## config.mk

```make
export PLATFORM = asap7
export DESIGN_NAME = fifo_rd_packer_flat
export DESIGN_NICKNAME = d
export VERILOG_FILES = /design/src/rtl/fifo_rd_packer_pkg.sv /design/src/rtl/fifo_rd_packer_if.sv /design/src/rtl/fifo_rd_packer_lane_ctr.sv /design/src/rtl/fifo_rd_packer.sv /design/src/flat_wrapper.sv
export SDC_FILE = /design/constraint.sdc
export NUM_CORES = 1
export LEC_CHECK = 0
export ABC_CLOCK_PERIOD_IN_PS = 390
export CAP_MARGIN = 20
export CORE_UTILIZATION = 65
export CORNER = BC
export CTS_BUF_LIST = BUFx8_ASAP7_75t_R BUFx16f_ASAP7_75t_R
export CTS_CLUSTER_DIAMETER = 15
export DETAILED_ROUTE_END_ITERATION = 8
export DONT_BUFFER_PORTS = 1
export PLACE_DENSITY = 0.8
export SLEW_MARGIN = 40
export SYNTH_ARGS = -nofsm -noshare
export SYNTH_HDL_FRONTEND = slang
export SYNTH_HIERARCHICAL = 1
export SYNTH_MINIMUM_KEEP_SIZE = 0
export SYNTH_SLANG_ARGS = --single-unit
```

## constraint.sdc

```tcl
# times in ps, capacitances in fF
create_clock -name rd_clk -period 390 [get_ports rd_clk]
set_clock_uncertainty 15 [all_clocks]
set_input_delay 19.5 -clock rd_clk [delete_from_list [all_inputs] [get_ports rd_clk]]
set_output_delay 19.5 -clock rd_clk [all_outputs]
set_load 10 [all_outputs]
```

## src/rtl/fifo_rd_packer_pkg.sv

```systemverilog
// Shared types and constants for the FIFO read-side packer.
package fifo_pack_pkg;

  // Packer FSM states: gather entries, then hold a finished word for downstream.
  typedef enum logic {
    COLLECT = 1'b0,
    HOLD    = 1'b1
  } pack_state_e;

  localparam int DEF_DSIZE  = 8;
  localparam int DEF_PACK_N = 4;

  // out_cnt must represent 1..PACK_N, so it needs one bit above the lane index.
  function automatic int cnt_width(input int pack_n);
    return $clog2(pack_n) + 1;
  endfunction

endpackage

```

## src/rtl/fifo_rd_packer_if.sv

```systemverilog
// Bus bundle between the async FIFO read port, the packer and its consumer.
// master: the packer side; slave: the FIFO/consumer environment side.
interface fifo_rd_packer_if
  import fifo_pack_pkg::*;
#(
  parameter int DSIZE  = DEF_DSIZE,
  parameter int PACK_N = DEF_PACK_N
);

  logic                           rd_empty;
  logic [DSIZE-1:0]               fifo_data;
  logic                           rd_inc;
  logic                           flush;
  logic [DSIZE*PACK_N-1:0]        out_data;
  logic [cnt_width(PACK_N)-1:0]   out_cnt;
  logic                           out_valid;
  logic                           out_ready;

  modport master (
    input  rd_empty, fifo_data, flush, out_ready,
    output rd_inc, out_data, out_cnt, out_valid
  );

  modport slave (
    output rd_empty, fifo_data, flush, out_ready,
    input  rd_inc, out_data, out_cnt, out_valid
  );

endinterface

```

## src/rtl/fifo_rd_packer_lane_ctr.sv

```systemverilog
// Lane index counter for the packer: increments per stored entry, clears
// when a word is emitted, flags the last lane.
module fifo_pack_lane_ctr #(
  parameter int PACK_N = 4
) (
  input  logic                      clk_i,
  input  logic                      rst_i,
  input  logic                      inc_i,
  input  logic                      clr_i,
  output logic [$clog2(PACK_N)-1:0] idx_o,
  output logic                      tc_o
);

  localparam int IW = $clog2(PACK_N);

  logic [IW-1:0] idx_q;
  logic [IW-1:0] idx_d;

  // Next index: clear wins over increment so a terminal pop restarts at lane 0.
  always_comb begin
    idx_d = idx_q;
    if (clr_i) begin
      idx_d = '0;
    end else if (inc_i) begin
      idx_d = idx_q + IW'(1);
    end
  end

  // Index register with asynchronous reset.
  always_ff @(posedge clk_i or posedge rst_i) begin
    if (rst_i) begin
      idx_q <= '0;
    end else begin
      idx_q <= idx_d;
    end
  end

  assign idx_o = idx_q;
  assign tc_o  = (idx_q == IW'(PACK_N - 1));

endmodule

```

## src/rtl/fifo_rd_packer.sv

```systemverilog
// FIFO read-side packer: pops DSIZE-bit entries from a first-word-fall-through
// FIFO, packs PACK_N of them into one word and offers it on valid/ready.
// A flush pulse emits a partially filled word; unused lanes read 0.
// Build option: FIFO_RD_PACKER_MSB_FIRST_EN places the first entry in the
// most-significant lane (left-aligned partial words); default is LSB-first.
// PACK_N must be a power of two between 2 and 16.
module fifo_rd_packer
  import fifo_pack_pkg::*;
#(
  parameter int DSIZE  = DEF_DSIZE,
  parameter int PACK_N = DEF_PACK_N
) (
  input  logic              rd_clk,
  input  logic              r_rst,
  fifo_rd_packer_if.master  bus
);

  localparam int OSIZE = DSIZE * PACK_N;
  localparam int IW    = $clog2(PACK_N);
  localparam int CW    = cnt_width(PACK_N);

  pack_state_e                    state_q;
  pack_state_e                    state_d;
  logic [PACK_N-1:0][DSIZE-1:0]   lanes_q;
  logic [PACK_N-1:0][DSIZE-1:0]   lanes_d;
  logic [CW-1:0]                  cnt_q;
  logic [CW-1:0]                  cnt_d;

  logic [IW-1:0]                  idx;
  logic                           idx_tc;
  logic                           ctr_inc;
  logic                           ctr_clr;
  logic [IW-1:0]                  lane_sel;
  logic                           pop;

  // Pop only depends on registered state, FIFO empty and reset, never on
  // out_ready or flush, so the FIFO pop path stays short.
  assign pop = (state_q == COLLECT) && !bus.rd_empty && !r_rst;

`ifdef FIFO_RD_PACKER_MSB_FIRST_EN
  assign lane_sel = IW'(PACK_N - 1) - idx;
`else
  assign lane_sel = idx;
`endif

  fifo_pack_lane_ctr #(
    .PACK_N (PACK_N)
  ) u_lane_ctr (
    .clk_i (rd_clk),
    .rst_i (r_rst),
    .inc_i (ctr_inc),
    .clr_i (ctr_clr),
    .idx_o (idx),
    .tc_o  (idx_tc)
  );

  // Next-state, lane write and count logic for the COLLECT/HOLD FSM.
  always_comb begin
    state_d = state_q;
    lanes_d = lanes_q;
    cnt_d   = cnt_q;
    ctr_inc = 1'b0;
    ctr_clr = 1'b0;
    case (state_q)
      COLLECT: begin
        if (pop) begin
          lanes_d[lane_sel] = bus.fifo_data;
          if (idx_tc || bus.flush) begin
            // Entry is stored first, then the word closes with idx+1 lanes.
            state_d = HOLD;
            cnt_d   = {1'b0, idx} + CW'(1);
            ctr_clr = 1'b1;
          end else begin
            ctr_inc = 1'b1;
          end
        end else if (bus.flush && (idx != '0)) begin
          state_d = HOLD;
          cnt_d   = {1'b0, idx};
          ctr_clr = 1'b1;
        end
      end
      HOLD: begin
        // Flush is deliberately ignored here; the word waits for out_ready.
        if (bus.out_ready) begin
          state_d = COLLECT;
          lanes_d = '0;
          cnt_d   = '0;
        end
      end
      default: begin
        state_d = COLLECT;
      end
    endcase
  end

  // State, lane and count registers; reset discards any partial or pending word.
  always_ff @(posedge rd_clk or posedge r_rst) begin
    if (r_rst) begin
      state_q <= COLLECT;
      lanes_q <= '0;
      cnt_q   <= '0;
    end else begin
      state_q <= state_d;
      lanes_q <= lanes_d;
      cnt_q   <= cnt_d;
    end
  end

  assign bus.rd_inc    = pop;
  assign bus.out_data  = OSIZE'(lanes_q);
  assign bus.out_cnt   = cnt_q;
  assign bus.out_valid = (state_q == HOLD);

endmodule

```

## src/flat_wrapper.sv

```systemverilog
// flat-port wrapper written by rule: the top's interface ports become plain ports
module fifo_rd_packer_flat import fifo_pack_pkg::*;
#(
  parameter int DSIZE  = DEF_DSIZE,
  parameter int PACK_N = DEF_PACK_N
)
  (rd_clk, r_rst, bus_rd_empty, bus_fifo_data, bus_flush, bus_out_ready, bus_rd_inc, bus_out_data, bus_out_cnt, bus_out_valid);
  fifo_rd_packer_if #(.DSIZE(DSIZE), .PACK_N(PACK_N)) bus_i ();
  input  logic rd_clk;
  input  logic r_rst;
  input wire logic [$bits(bus_i.rd_empty)-1:0] bus_rd_empty;
  input wire logic [$bits(bus_i.fifo_data)-1:0] bus_fifo_data;
  input wire logic [$bits(bus_i.flush)-1:0] bus_flush;
  input wire logic [$bits(bus_i.out_ready)-1:0] bus_out_ready;
  output wire logic [$bits(bus_i.rd_inc)-1:0] bus_rd_inc;
  output wire logic [$bits(bus_i.out_data)-1:0] bus_out_data;
  output wire logic [$bits(bus_i.out_cnt)-1:0] bus_out_cnt;
  output wire logic [$bits(bus_i.out_valid)-1:0] bus_out_valid;
  assign bus_i.rd_empty = bus_rd_empty;
  assign bus_i.fifo_data = bus_fifo_data;
  assign bus_i.flush = bus_flush;
  assign bus_i.out_ready = bus_out_ready;
  assign bus_rd_inc = bus_i.rd_inc;
  assign bus_out_data = bus_i.out_data;
  assign bus_out_cnt = bus_i.out_cnt;
  assign bus_out_valid = bus_i.out_valid;
  fifo_rd_packer #(.DSIZE(DSIZE), .PACK_N(PACK_N)) u_core (.rd_clk(rd_clk), .r_rst(r_rst), .bus(bus_i));
endmodule
```

# After elaboration in Yosys (flattened, before gate mapping)
# Index checks and enable logic that the tools add are counted.
# Widths: inputs -> output; s select.
# classes
addsub	2
n_mul	0
div	0
order_cmp	2
n_eq_ne	5
n_shift	0
mux	22
bitwise_logic	1
n_reduce_logical	11
# op_table
op	count
$mux 32	2
$pmux 32 s2	1
$bwmux 32	1
$demux 8 s2	1
$mux 3	4
$mux 1	8
$mux 8	1
$ne 3x3->1 const B	2
$pmux 3 s2	1
$logic_and 1x1->1	4
$mux 2	2
$ne 2x2->1 const B	2
$reduce_bool 2->1	2
$add 2x1->3 const B	1
$lt 2x3->1 const B	1
$reduce_and 3->1	1
$add 2x1->2 const B	1
$eq 2x2->1 const B	1
$ge 2x1->1 const B	1
$logic_not 1->1	2
$pmux 1 s2	1
$reduce_and 2->1	1
$logic_or 1x1->1	1
$not 1->1	1
# word_totals
register_bits	38
latch_bits	0
ramBits	0
rom_bits	0
in_bits	13
output_inout_bits	37
mem_count	0

# Logic depth before layout (Yosys ltp)
# Gate-level depths: netlist (run 1).
# depth
word_depth	7
mapped_depth	7
ltp_nobuf	7

# By module
# The synthesis (run 1) kept the hierarchy.
# modules_own_cells
module	instances	cells_each	area_per_inst_um2
fifo_rd_packer	1	139	22.832
fifo_pack_lane_ctr	1	13	1.633

# Least setup slack after synthesis (run 1)
# Ideal clock, no wire load.
# synth_path
path_type	reg2reg
start	reg u_core.u_lane_ctr.idx_q[0] (netlist: u_core/u_lane_ctr/idx_o[0])
end	reg u_core.u_lane_ctr.idx_q[1] (netlist: u_core/u_lane_ctr/idx_o[1])
arrival_time_ps	165.8
setup_slack_ps	194.2
stages_incl_launch_ff	8
period_less_slack_ps	195.8
cell_sequence	DFFASRHQNx1 > NOR2x1 > OR2x2 > OR4x1 > INVx1 > INVx1 > OR3x1 > AOI21x1
# synth_between
elab_chain_len	6
word_cells_on_any_way	15
# synth_lines
item	line_no	text
from (decl)	fifo_rd_packer_lane_ctr.sv:16	logic [IW-1:0] idx_q;
from (signal assigned)	fifo_rd_packer_lane_ctr.sv:34	idx_q <= idx_d;
$eq 2x2->1	fifo_rd_packer_lane_ctr.sv:39	assign tc_o = (idx_q == IW'(PACK_N - 1));
net u_core.idx_tc	fifo_rd_packer.sv:30	logic idx_tc;
$logic_or 1x1->1	fifo_rd_packer.sv:68	if (idx_tc || bus.flush) begin
$mux 1	fifo_rd_packer.sv:68	
$mux 1	fifo_rd_packer.sv:66	if (pop) begin
$mux 1	fifo_rd_packer.sv:64	case (state_q)
net u_core.ctr_inc	fifo_rd_packer.sv:31	logic ctr_inc;
$reduce_bool 2->1 (no line)	-	
# The timed path passes the listed nets, and every way through them passes these cells. The select of a mux whose other input is x is not followed.
# A chain may end at the register's enable or synchronous reset.

# Worst setup path in the final report (run 1)
# Ends and elaborated chain as after synthesis.

==> results of run 1 <==
==> layout make-up <==
cell class,instances,share of cell area
multi-input combinational,65,0.246
timing repair buffer,42,0.0984
sequential,38,0.463
tie,38,0.0534
clock buffer,5,0.0281
inverter,45,0.0670
clock inverter,2,0.00281
tap,44,0.0412
==> layer usage <==
layer | track usage | share of wire
M7 | 0 | 0
M6 | 0 | 0
M5 | 0.0367 | 0.059
M4 | 0.0393 | 0.15
M3 | 0.198 | 0.48
M2 | 0.223 | 0.30
==> synthesized netlist by cell type, types with 2 or more instances <==
cell / number
OR3x1: 2
TIEHIx1: 2
XNOR2x2: 2
AO32x1: 16
AO21x1: 3
INVx1: 42
INVx2: 2
AOI21x1: 3
OR2x2: 2
AND2x2: 3
AO22x1: 16
NOR2x1: 3
AND4x1: 2
AND4x2: 2
DFFASRHQNx1: 38
NOR2x2: 3
==> worst min-delay path: cells and delay by family <==
family | cells | cell delay (ps)
AOI/OAI and AO/OA | 1 | 17
buffers and inverters | 2 | 26
==> state kept, by name (all words and copies together), names as in the netlist <==
register / cells
u_core/bus.out_valid: 1
u_core/bus.out_data: 32
u_core/u_lane_ctr/idx_o: 2
u_core/bus.out_cnt: 3
==> per-stage QoR <==
step                power (uW)  hold slack, ps  setup WS, ps   util  area, sq um
finish                     498           0.713           179  0.859         31.1
floorplan                  368           -8.61           194      -         26.0
detailed placement         378           -7.12           184  0.748         27.1
global route               509           0.269           175  0.859         31.1
global placement           375           -7.74           187  0.747         27.1
CTS                        494           0.158           183  0.857         31.1
==> report_power, final <==
| part | switching [uW] | leakage, uW | total (uW) | internal, uW |
|---|---|---|---|---|
| Sequential | 18.1 | 0.00388 | 160 | 142 |
| Clock | 44.9 | 0.000794 | 104 | 59.2 |
| Combinational | 176 | 0.00839 | 234 | 58.4 |
| Total | 239 | 0.0131 | 498 | 259 |
==> kinds of logic after synthesis <==
kind of cell,synth area share
buffers and inverters,0.0942
AO/OA/AOI/OAI,0.201
flip-flops,0.589
AND/OR/NAND/NOR,0.0924
XOR/XNOR,0.0197
other,0.00358
==> worst max path at each step <==
stage                                        endpoint  cells after the start  slack, ps                                   start
2_1_floorplan  u_core/u_lane_ctr/idx_o[1]$_DFFE_PP0P_                      7        194  u_core/u_lane_ctr/idx_o[0]$_DFFE_PP0P_
3_3_place_gp       u_core/bus.out_data[4]$_DFFE_PP0P_                      3        187          u_core/bus.out_valid$_DFF_PP0_
3_5_place_dp       u_core/bus.out_data[1]$_DFFE_PP0P_                      3        184          u_core/bus.out_valid$_DFF_PP0_
4_1_cts           u_core/bus.out_data[30]$_DFFE_PP0P_                      3        183          u_core/bus.out_valid$_DFF_PP0_
5_1_grt           u_core/bus.out_data[24]$_DFFE_PP0P_                      3        175          u_core/bus.out_valid$_DFF_PP0_
6_report       u_core/u_lane_ctr/idx_o[1]$_DFFE_PP0P_                      7        179  u_core/u_lane_ctr/idx_o[0]$_DFFE_PP0P_
==> impl_metrics.json, run 1 <==
{
  "cts-root-buf": "BUFx8",
  "htreeDepth": 2,
  "n_antenna_cell": 0,
  "m3WireLength_um": 254,
  "ant_nets": 0,
  "drive_gt1_frac": 0.294,
  "post-dp-hpwl_um": 338,
  "fill_cells": 146,
  "yosys.area.top_type": "DFFASRHQNx1",
  "grt_max_degree": 37,
  "setup_viol": 0,
  "dr_total_vias": 1856,
  "totalNegativeSetupSlack_ps": 0,
  "required_ps": 397,
  "worstReg2RegStart": "u_core/u_lane_ctr/idx_o[0]$_DFFE_PP0P_",
  "synthArstFlopShare": 1.00,
  "hold_class": "in -> reg",
  "rrSetupSlack_ps": 179,
  "clock.fmax_mhz": 4740,
  "synthDistinctLibCells": 27,
  "routedWlPerCell_um": 1.88,
  "insertion_delay_ps": 35,
  "die_w_um": 8.14,
  "powerDensity_nw_per_um2": 16000,
  "worst-path-max-fanout": 4,
  "clockBufferDepth": 2,
  "worst_pin_slew_ps": 125,
  "yosys.area.top_type_share": 0.589,
  "yosysSeqAreaShare": 0.589,
  "grt_pass1_vias": 1660,
  "wirelength_um": 524,
  "stdcell_count": 279,
  "layout_commonest_cell": "INVx1",
  "path_buf_inv": 2,
  "grt_usage": 0.101,
  "grt_pass1_wl_um": 837,
  "vias_per_cell": 6.65,
  "path_class": "reg -> reg",
  "drt-m2-wl_um": 156,
  "drc": 0,
  "hold_violations": 0,
  "synth_seq_cells": 38,
  "crit_family": "simple AND/OR/NAND/NOR gates",
  "syn_area_sq_um": 24.5,
  "die_area_sq_um": 66.2,
  "crit_path_frequent_cell": "INVx1",
  "period_share": 0.541,
  "overflow": 0,
  "ys.flop_type": "DFFASRHQNx1",
  "startpoint_type": "register",
  "hp-start": "bus_fifo_data[2]",
  "period_needed_ps": 211,
  "clkTransAtPathRegs_ps": 11,
  "core_area_sq_um": 36.2,
  "dp.cells": 230,
  "ios": 50,
  "status": "finished clean",
  "cpPeakStageDelay_ps": 54,
  "syn_area_per_cell_sq_um": 0.161,
  "cts_hold_buf": 41,
  "cts_setup_buffers": 0,
  "port_buffers": 0,
  "dr_wl_m4_um": 81,
  "cts_tree": "done",
  "min_to": "u_core/bus.out_data[2]$_DFFE_PP0P_",
  "crit_slowest_cell": "DFFASRHQNx1",
  "first_pass_iters": 4,
  "synthesis.instances": 152,
  "start_util": 0.675,
  "ir_drop_mv": 6.13,
  "reg2regPathDepth": 7,
  "cts_buffers": 5,
  "synth_area_leaders": "DFFASRHQNx1 59%, AO22x1 8.6%, AO32x1 7.6%, INVx1 7.5%, NOR2x2 1.8%",
  "min_path_cells": 3,
  "num_rows": 22,
  "maxSlewViolCount": 0,
  "rsz0062_at_grt": "no",
  "nNetsFinal": 248,
  "multi_input_area_sq_um": 7.67,
  "areaGrowthSynthToFinish_pct": 27.2,
  "cap_violations": 0,
  "cp-end-kind": "register",
  "path_cells": "NOR2x1 -> OR2x2 -> OR4x1 -> INVx1 -> INVx1 -> OR3x1 -> AOI21x1",
  "cts.sinks": 38,
  "slew_headroom": 0.609,
  "cts-resized-gates": 0,
  "ys_warn_count": 34,
  "place.gp.congestion": 0.527,
  "cellLeakagePower_uw": 0.0131,
  "critPathArrivalTime_ps": 219,
  "ff_latch_area_sq_um": 14.4,
  "drt_iter0_markers": 33,
  "die_h_um": 8.14,
  "layout_common_cells": "43 x INVx1, 42 x BUFx2, 38 x DFFASRHQNx1, 38 x TIEHIx1",
  "r2r_end": "u_core/u_lane_ctr/idx_o[1]$_DFFE_PP0P_"
}
No activity file was read; power rests on OpenSTA's default activity.
==> run 2, diff against run 1 <==
--- a/config.mk
+++ b/config.mk
@@ -5,15 +5,16 @@
 export SDC_FILE = /design/constraint.sdc
 export NUM_CORES = 1
 export LEC_CHECK = 0
-export ABC_CLOCK_PERIOD_IN_PS = 390
+export ABC_AREA = 1
+export ABC_CLOCK_PERIOD_IN_PS = 200
 export CAP_MARGIN = 20
-export CORE_UTILIZATION = 65
+export CORE_UTILIZATION = 62
 export CORNER = BC
 export CTS_BUF_LIST = BUFx8_ASAP7_75t_R BUFx16f_ASAP7_75t_R
 export CTS_CLUSTER_DIAMETER = 15
 export DETAILED_ROUTE_END_ITERATION = 8
 export DONT_BUFFER_PORTS = 1
-export PLACE_DENSITY = 0.8
+export PLACE_DENSITY = 0.76
 export SLEW_MARGIN = 40
 export SYNTH_ARGS = -nofsm -noshare
 export SYNTH_HDL_FRONTEND = slang
==> constraint.sdc (replaced) <==
# times in ps, capacitances in fF
create_clock -name rd_clk -period 200 [get_ports rd_clk]
set_clock_uncertainty 15 [all_clocks]
set_input_delay 10 -clock rd_clk [delete_from_list [all_inputs] [get_ports rd_clk]]
set_output_delay 10 -clock rd_clk [all_outputs]
set_load 10 [all_outputs]
==> impl_metrics.json, run 2 <==
{
  "crit_path_frequent_cell": "BUFx6f",
  "grt_pass1_wl_um": 950,
  "synthesis.instances": 178,
  "n_antenna_cell": 0,
  "post-dp-hpwl_um": 408,
  "worstReg2RegStart": "u_core/u_lane_ctr/idx_o[1]$_DFFE_PP0P_",
  "cts-root-buf": "BUFx8",
  "ios": 50,
  "path_class": "reg -> out",
  "cap_violations": 0,
  "first_pass_iters": 3,
  "critPathArrivalTime_ps": 170,
  "ff_latch_area_sq_um": 14.4,
  "reg2regPathDepth": 6,
  "synth_most_common_cell": "INVx1",
  "ant_nets": 0,
  "cts.sinks": 38,
  "period_needed_ps": 195,
  "grt_usage": 0.0997,
  "rrSetupSlack_ps": 6,
  "power_frac_clock": 0.120,
  "internal_power_uw": 775,
  "power_switching_uw": 962,
  "yosys.area.top_type_share": 0.514,
  "die_h_um": 8.72,
  "dr_total_vias": 1970,
  "slew_headroom": 0.700,
  "rsz0062_at_grt": "no",
  "total_power_uw": 1740,
  "vias_per_cell": 6.04,
  "drt_iter0_markers": 23,
  "htreeDepth": 2,
  "dr_wl_m4_um": 73,
  "maxSlewViolCount": 0,
  "drt-m2-wl_um": 180,
  "hold_violations": 0,
  "cp-end-kind": "output port",
  "utilization": 0.839,
  "totalNegativeSetupSlack_ps": 0,
  "die_area_sq_um": 76.1,
  "multi_input_area_sq_um": 10.6,
  "m3WireLength_um": 295,
  "hold_class": "in -> async",
  "die_w_um": 8.72,
  "clockBufferDepth": 2,
  "wirelength_um": 579,
  "synth_area_leaders": "DFFASRHQNx1 51%, OAI22x1 17%, INVx1 6.9%, NAND2x1 4.1%, OAI21x1 3.7%",
  "cpPeakStageDelay_ps": 46,
  "holdWs_ps": 0.955,
  "pwr-share-comb": 0.588,
  "grt_pass1_vias": 1922,
  "period_share": 0.976,
  "fill_cells": 190,
  "place.gp.congestion": 0.534,
  "worst-path-max-fanout": 10,
  "ys_warn_count": 34,
  "p_sw_frac": 0.554,
  "syn_area_sq_um": 28.0,
  "drive_gt1_frac": 0.335,
  "required_ps": 175,
  "startpoint_type": "register",
  "synthArstFlopShare": 1.00,
  "path_cells": "BUFx6f -> INVx8 -> NOR3x2 -> BUFx6f -> BUFx3",
  "nNetsFinal": 291,
  "synth_seq_cells": 38,
  "insertion_delay_ps": 35,
  "cellLeakagePower_uw": 0.0160,
  "overflow": 0,
  "drc": 0,
  "largest_reg_flops": 32,
  "worst_pin_slew_ps": 96.1,
  "status": "finished clean",
  "core_area_sq_um": 43.4,
  "port_buffers": 0,
  "cts_tree": "done",
  "synthDistinctLibCells": 25,
  "grt_max_degree": 37,
  "cts_buffers": 5,
  "pwr-share-seq": 0.293,
  "top_layer": "M5",
  "clock.fmax_mhz": 5130,
  "powerDensity_nw_per_um2": 47700,
  "num_rows": 24,
  "start_util": 0.646,
  "setup_viol": 0,
  "routedWlPerCell_um": 1.78,
  "yosysSeqAreaShare": 0.514,
  "areaGrowthSynthToFinish_pct": 29.9,
  "layout_common_cells": "42 x INVx1, 42 x BUFx2, 38 x DFFASRHQNx1, 38 x TIEHIx1, 32 x OAI22x1",
  "ys.flop_type": "DFFASRHQNx1",
  "yosys.area.top_type": "DFFASRHQNx1",
  "ir_drop_mv": 9.10,
  "clkTransAtPathRegs_ps": 11,
  "r2r_end": "u_core/bus.out_data[15]$_DFFE_PP0P_",
  "crit_slowest_cell": "DFFASRHQNx1",
  "syn_area_per_cell_sq_um": 0.158,
  "netlist_top_cells_count": "44 x INVx1, 38 x DFFASRHQNx1, 32 x OAI22x1"
}
run 2: cell count changes after synthesis, moves of 5 or more:
cell,previous run,this run
NOR2x1,3,8
NAND2x2,0,5
NAND2x1,0,13
AO22x1,16,0
OAI22x1,0,32
OAI21x1,0,9
AO32x1,16,0
run 2: per-layer routing:
| layer | vias to the layer above | global-route usage |
|---|---|---|
| M2 | 1068 | 0.212 |
| M1 | 723 | - |
| M6 | 0 | 0 |
| M3 | 146 | 0.201 |
| M5 | 0 | 0.0370 |
| M7 | - | 0 |
| M4 | 33 | 0.0386 |
run 2: cell type report:
type | instances | area share
flip-flops and latches | 38 | 0.396
multi-input cells | 84 | 0.292
repair buffers | 60 | 0.131
inverters | 51 | 0.0705
tie cells | 38 | 0.0456
well taps | 48 | 0.0384
clock buffers | 5 | 0.0240
clock inverters | 2 | 0.00320
run 2: how the worst max path moves through the flow:
stage,start,to,slack (ps),cells after the start
2_1_floorplan,u_core/bus.out_valid$_DFF_PP0_,u_core/u_lane_ctr/idx_o[0]$_DFFE_PP0P_,0.3,8
3_3_place_gp,u_core/bus.out_valid$_DFF_PP0_,u_core/bus.out_cnt[0]$_DFFE_PP0P_,14,7
3_5_place_dp,u_core/bus.out_valid$_DFF_PP0_,u_core/bus.out_cnt[0]$_DFFE_PP0P_,11,7
4_1_cts,u_core/bus.out_valid$_DFF_PP0_,bus_rd_inc,2,5
5_1_grt,u_core/bus.out_valid$_DFF_PP0_,bus_rd_inc,0.6,5
6_report,u_core/bus.out_valid$_DFF_PP0_,bus_rd_inc,5,5
run 2: per-stage QoR:
stage	area [sq um]	worst slack (ps)	std cells
final	36.4	4.88	326
after global routing	36.4	0.572	326
after CTS	35.9	1.55	321
after detailed placement	31.6	10.7	270
after global placement	31.6	13.9	270
after floorplan	29.7	0.317	214
run 2: repair_timing:
action / in CTS / in global routing
pin swaps: 0 / 1
setup buffers: 1 / 5
hold buffers: 43 / 0
endpoints found under the hold margin: 76 / 0
endpoints found under the setup margin: 1 / 9
gates cloned: 0 / 0
resized for setup: 0 / 4
run 2: power groups by stage:
stage | Clock, uW | Sequential [uW] | Combinational (uW)
2_1_floorplan | 0 | 500 | 864
3_3_place_gp | 0 | 511 | 929
3_5_place_dp | 0 | 515 | 936
4_1_cts | 209 | 507 | 995
5_1_grt | 217 | 515 | 1050
6_report | 208 | 508 | 1020
run 2: cells by family (layout without fill, tap and decap cells):
group,count (synthesis),count (layout),share of synthesized area
flops,38,38,0.514
other cells,2,38,0.00312
simple gates,34,34,0.138
buf+inv,54,118,0.106
compound gates,50,50,0.240
run 2: worst max-delay path: cells and delay by family (launching register included):
| family | cells | cell delay, ps |
|---|---|---|
| simple gates | 1 | 12 |
| buf+inv | 4 | 71 |
| flops | 1 | 46 |
==> run 3, diff against run 2 <==
==> constraint.sdc (replaced) <==
# times in ps, capacitances in fF
create_clock -name rd_clk -period 200 [get_ports rd_clk]
set_clock_uncertainty 15 [all_clocks]
set_input_delay 0 -clock rd_clk [delete_from_list [all_inputs] [get_ports rd_clk]]
set_output_delay 0 -clock rd_clk [all_outputs]
set_load 10 [all_outputs]
==> impl_metrics.json, run 3 (synthesis gave the netlist of run 2 again) <==
{
  "status": "finished clean",
  "cp-end-kind": "output port",
  "cts_tree": "done",
  "crit_start": "u_core/bus.out_valid$_DFF_PP0_",
  "min_path_cells": 5,
  "worst_pin_slew_ps": 93.8,
  "dr_total_vias": 2004,
  "grt_usage": 0.0979,
  "cts-root-buf": "BUFx8",
  "crit_slowest_cell": "DFFASRHQNx1",
  "powerDensity_nw_per_um2": 47300,
  "cpPeakStageDelay_ps": 46,
  "grt_pass1_vias": 1916,
  "path_class": "reg -> out",
  "port_buffers": 0,
  "reg2regPathDepth": 7,
  "r2r_end": "u_core/bus.out_data[17]$_DFFE_PP0P_",
  "grt_pass1_wl_um": 935,
  "drt_iter0_markers": 40,
  "required_ps": 185,
  "rrSetupSlack_ps": 7,
  "hp-start": "bus_fifo_data[4]",
  "cts.sinks": 38,
  "worstReg2RegStart": "u_core/bus.out_valid$_DFF_PP0_",
  "ant_nets": 0,
  "grt_max_degree": 37,
  "htreeDepth": 2,
  "dp.cells": 270,
  "die_area_sq_um": 76.1,
  "drc": 0,
  "wirelength_um": 569,
  "ir_drop_mv": 8.67,
  "die_w_um": 8.72,
  "cellLeakagePower_uw": 0.0155,
  "slew_headroom": 0.707,
  "vias_per_cell": 6.15,
  "drive_gt1_frac": 0.335,
  "worst-path-max-fanout": 10,
  "fill_cells": 186,
  "period_needed_ps": 194,
  "total_power_uw": 1720,
  "layout_commonest_cell": "BUFx2",
  "crit_path_frequent_cell": "BUFx3",
  "critPathArrivalTime_ps": 179,
  "ff_latch_area_sq_um": 14.4,
  "clock.fmax_mhz": 5160,
  "clockBufferDepth": 2,
  "cap_violations": 0,
  "rsz0062_at_grt": "no",
  "crit_family": "buffers and inverters",
  "layout_common_cells": "44 x BUFx2, 42 x INVx1, 38 x DFFASRHQNx1, 38 x TIEHIx1, 32 x OAI22x1",
  "place.gp.congestion": 0.534,
  "start_util": 0.646,
  "routedWlPerCell_um": 1.75,
  "holdWs_ps": 0.785,
  "core_area_sq_um": 43.4,
  "overflow": 0,
  "min_to": "u_core/bus.out_data[28]$_DFFE_PP0P_",
  "path_cells": "BUFx6f -> INVx8 -> NOR3x2 -> BUFx3 -> BUFx3",
  "startpoint_type": "register",
  "die_h_um": 8.72,
  "cts_buffers": 5,
  "multi_input_area_sq_um": 10.6,
  "areaGrowthSynthToFinish_pct": 29.6,
  "num_rows": 24,
  "clkTransAtPathRegs_ps": 11,
  "insertion_delay_ps": 35,
  "setup_viol": 0,
  "nNetsFinal": 291,
  "hold_class": "in -> reg",
  "maxSlewViolCount": 0,
  "path_buf_inv": 4,
  "post-dp-hpwl_um": 408,
  "totalNegativeSetupSlack_ps": 0,
  "ios": 50,
  "stdcell_count": 326,
  "period_share": 0.969,
  "first_pass_iters": 4,
  "largest_reg_flops": 32,
  "n_antenna_cell": 0,
  "hold_violations": 0
}
## run 3: cell count changes in the layout (fill, tap and decap cells not counted)
cell and delta:
BUFx3 -1, BUFx6f -1, BUFx2 +2
## run 3: layout make-up
class / instances / area share
Tie cell: 38 / 0.0457
Clock buffer: 5 / 0.0241
Multi-Input combinational cell: 84 / 0.293
Clock inverter: 2 / 0.00321
Inverter: 51 / 0.0706
Sequential cell: 38 / 0.396
Tap cell: 48 / 0.0385
Timing Repair Buffer: 60 / 0.128
## run 3: metrics by stage
| step | instance area, sq um | util | setup slack (ps) |
|---|---|---|---|
| 5_1_grt | 36.3 | 0.837 | 1.26 |
| 2_1_floorplan | 29.7 | - | 0.317 |
| 6_report | 36.3 | 0.837 | 6.23 |
| 4_1_cts | 35.8 | 0.824 | 1.47 |
| 3_3_place_gp | 31.6 | 0.729 | 13.9 |
| 3_5_place_dp | 31.6 | 0.729 | 10.7 |
## run 3: worst max-delay path by stage
stage                                             end  slack [ps]  depth (start not counted)
6_report                                   bus_rd_inc           6                          5
5_1_grt                                    bus_rd_inc           1                          5
4_1_cts            u_core/bus.out_data[7]$_DFFE_PP0P_           1                          6
3_5_place_dp        u_core/bus.out_cnt[0]$_DFFE_PP0P_          11                          7
3_3_place_gp        u_core/bus.out_cnt[0]$_DFFE_PP0P_          14                          7
2_1_floorplan  u_core/u_lane_ctr/idx_o[0]$_DFFE_PP0P_         0.3                          8
## run 3: worst min-delay path, cell delays in order
cell,delay (ps)
BUFx2,10
BUFx2,12
BUFx2,12
NAND2x1,18
OAI22x1,9
## run 3: routing by layer
layer | global-route usage | wire (um)
M2 | 0.210 | 174
M3 | 0.196 | 287
M4 | 0.0386 | 76
M5 | 0.0365 | 30
M6 | 0 | 0
M7 | 0 | 0
## run 3: where the power goes
| part | internal (uW) | switching (uW) | leakage [uW] |
|---|---|---|---|
| clock network | 116 | 92.9 | 0.000826 |
| registers | 405 | 103 | 0.00401 |
| logic | 241 | 761 | 0.0106 |
## run 3: what timing repair did
action | 4_1_cts | 5_1_grt
setup buffers | 0 | 5
resized for setup | 0 | 1
endpoints found under the hold margin | 76 | 3
hold buffers | 43 | 1
endpoints found under the setup margin | 0 | 3
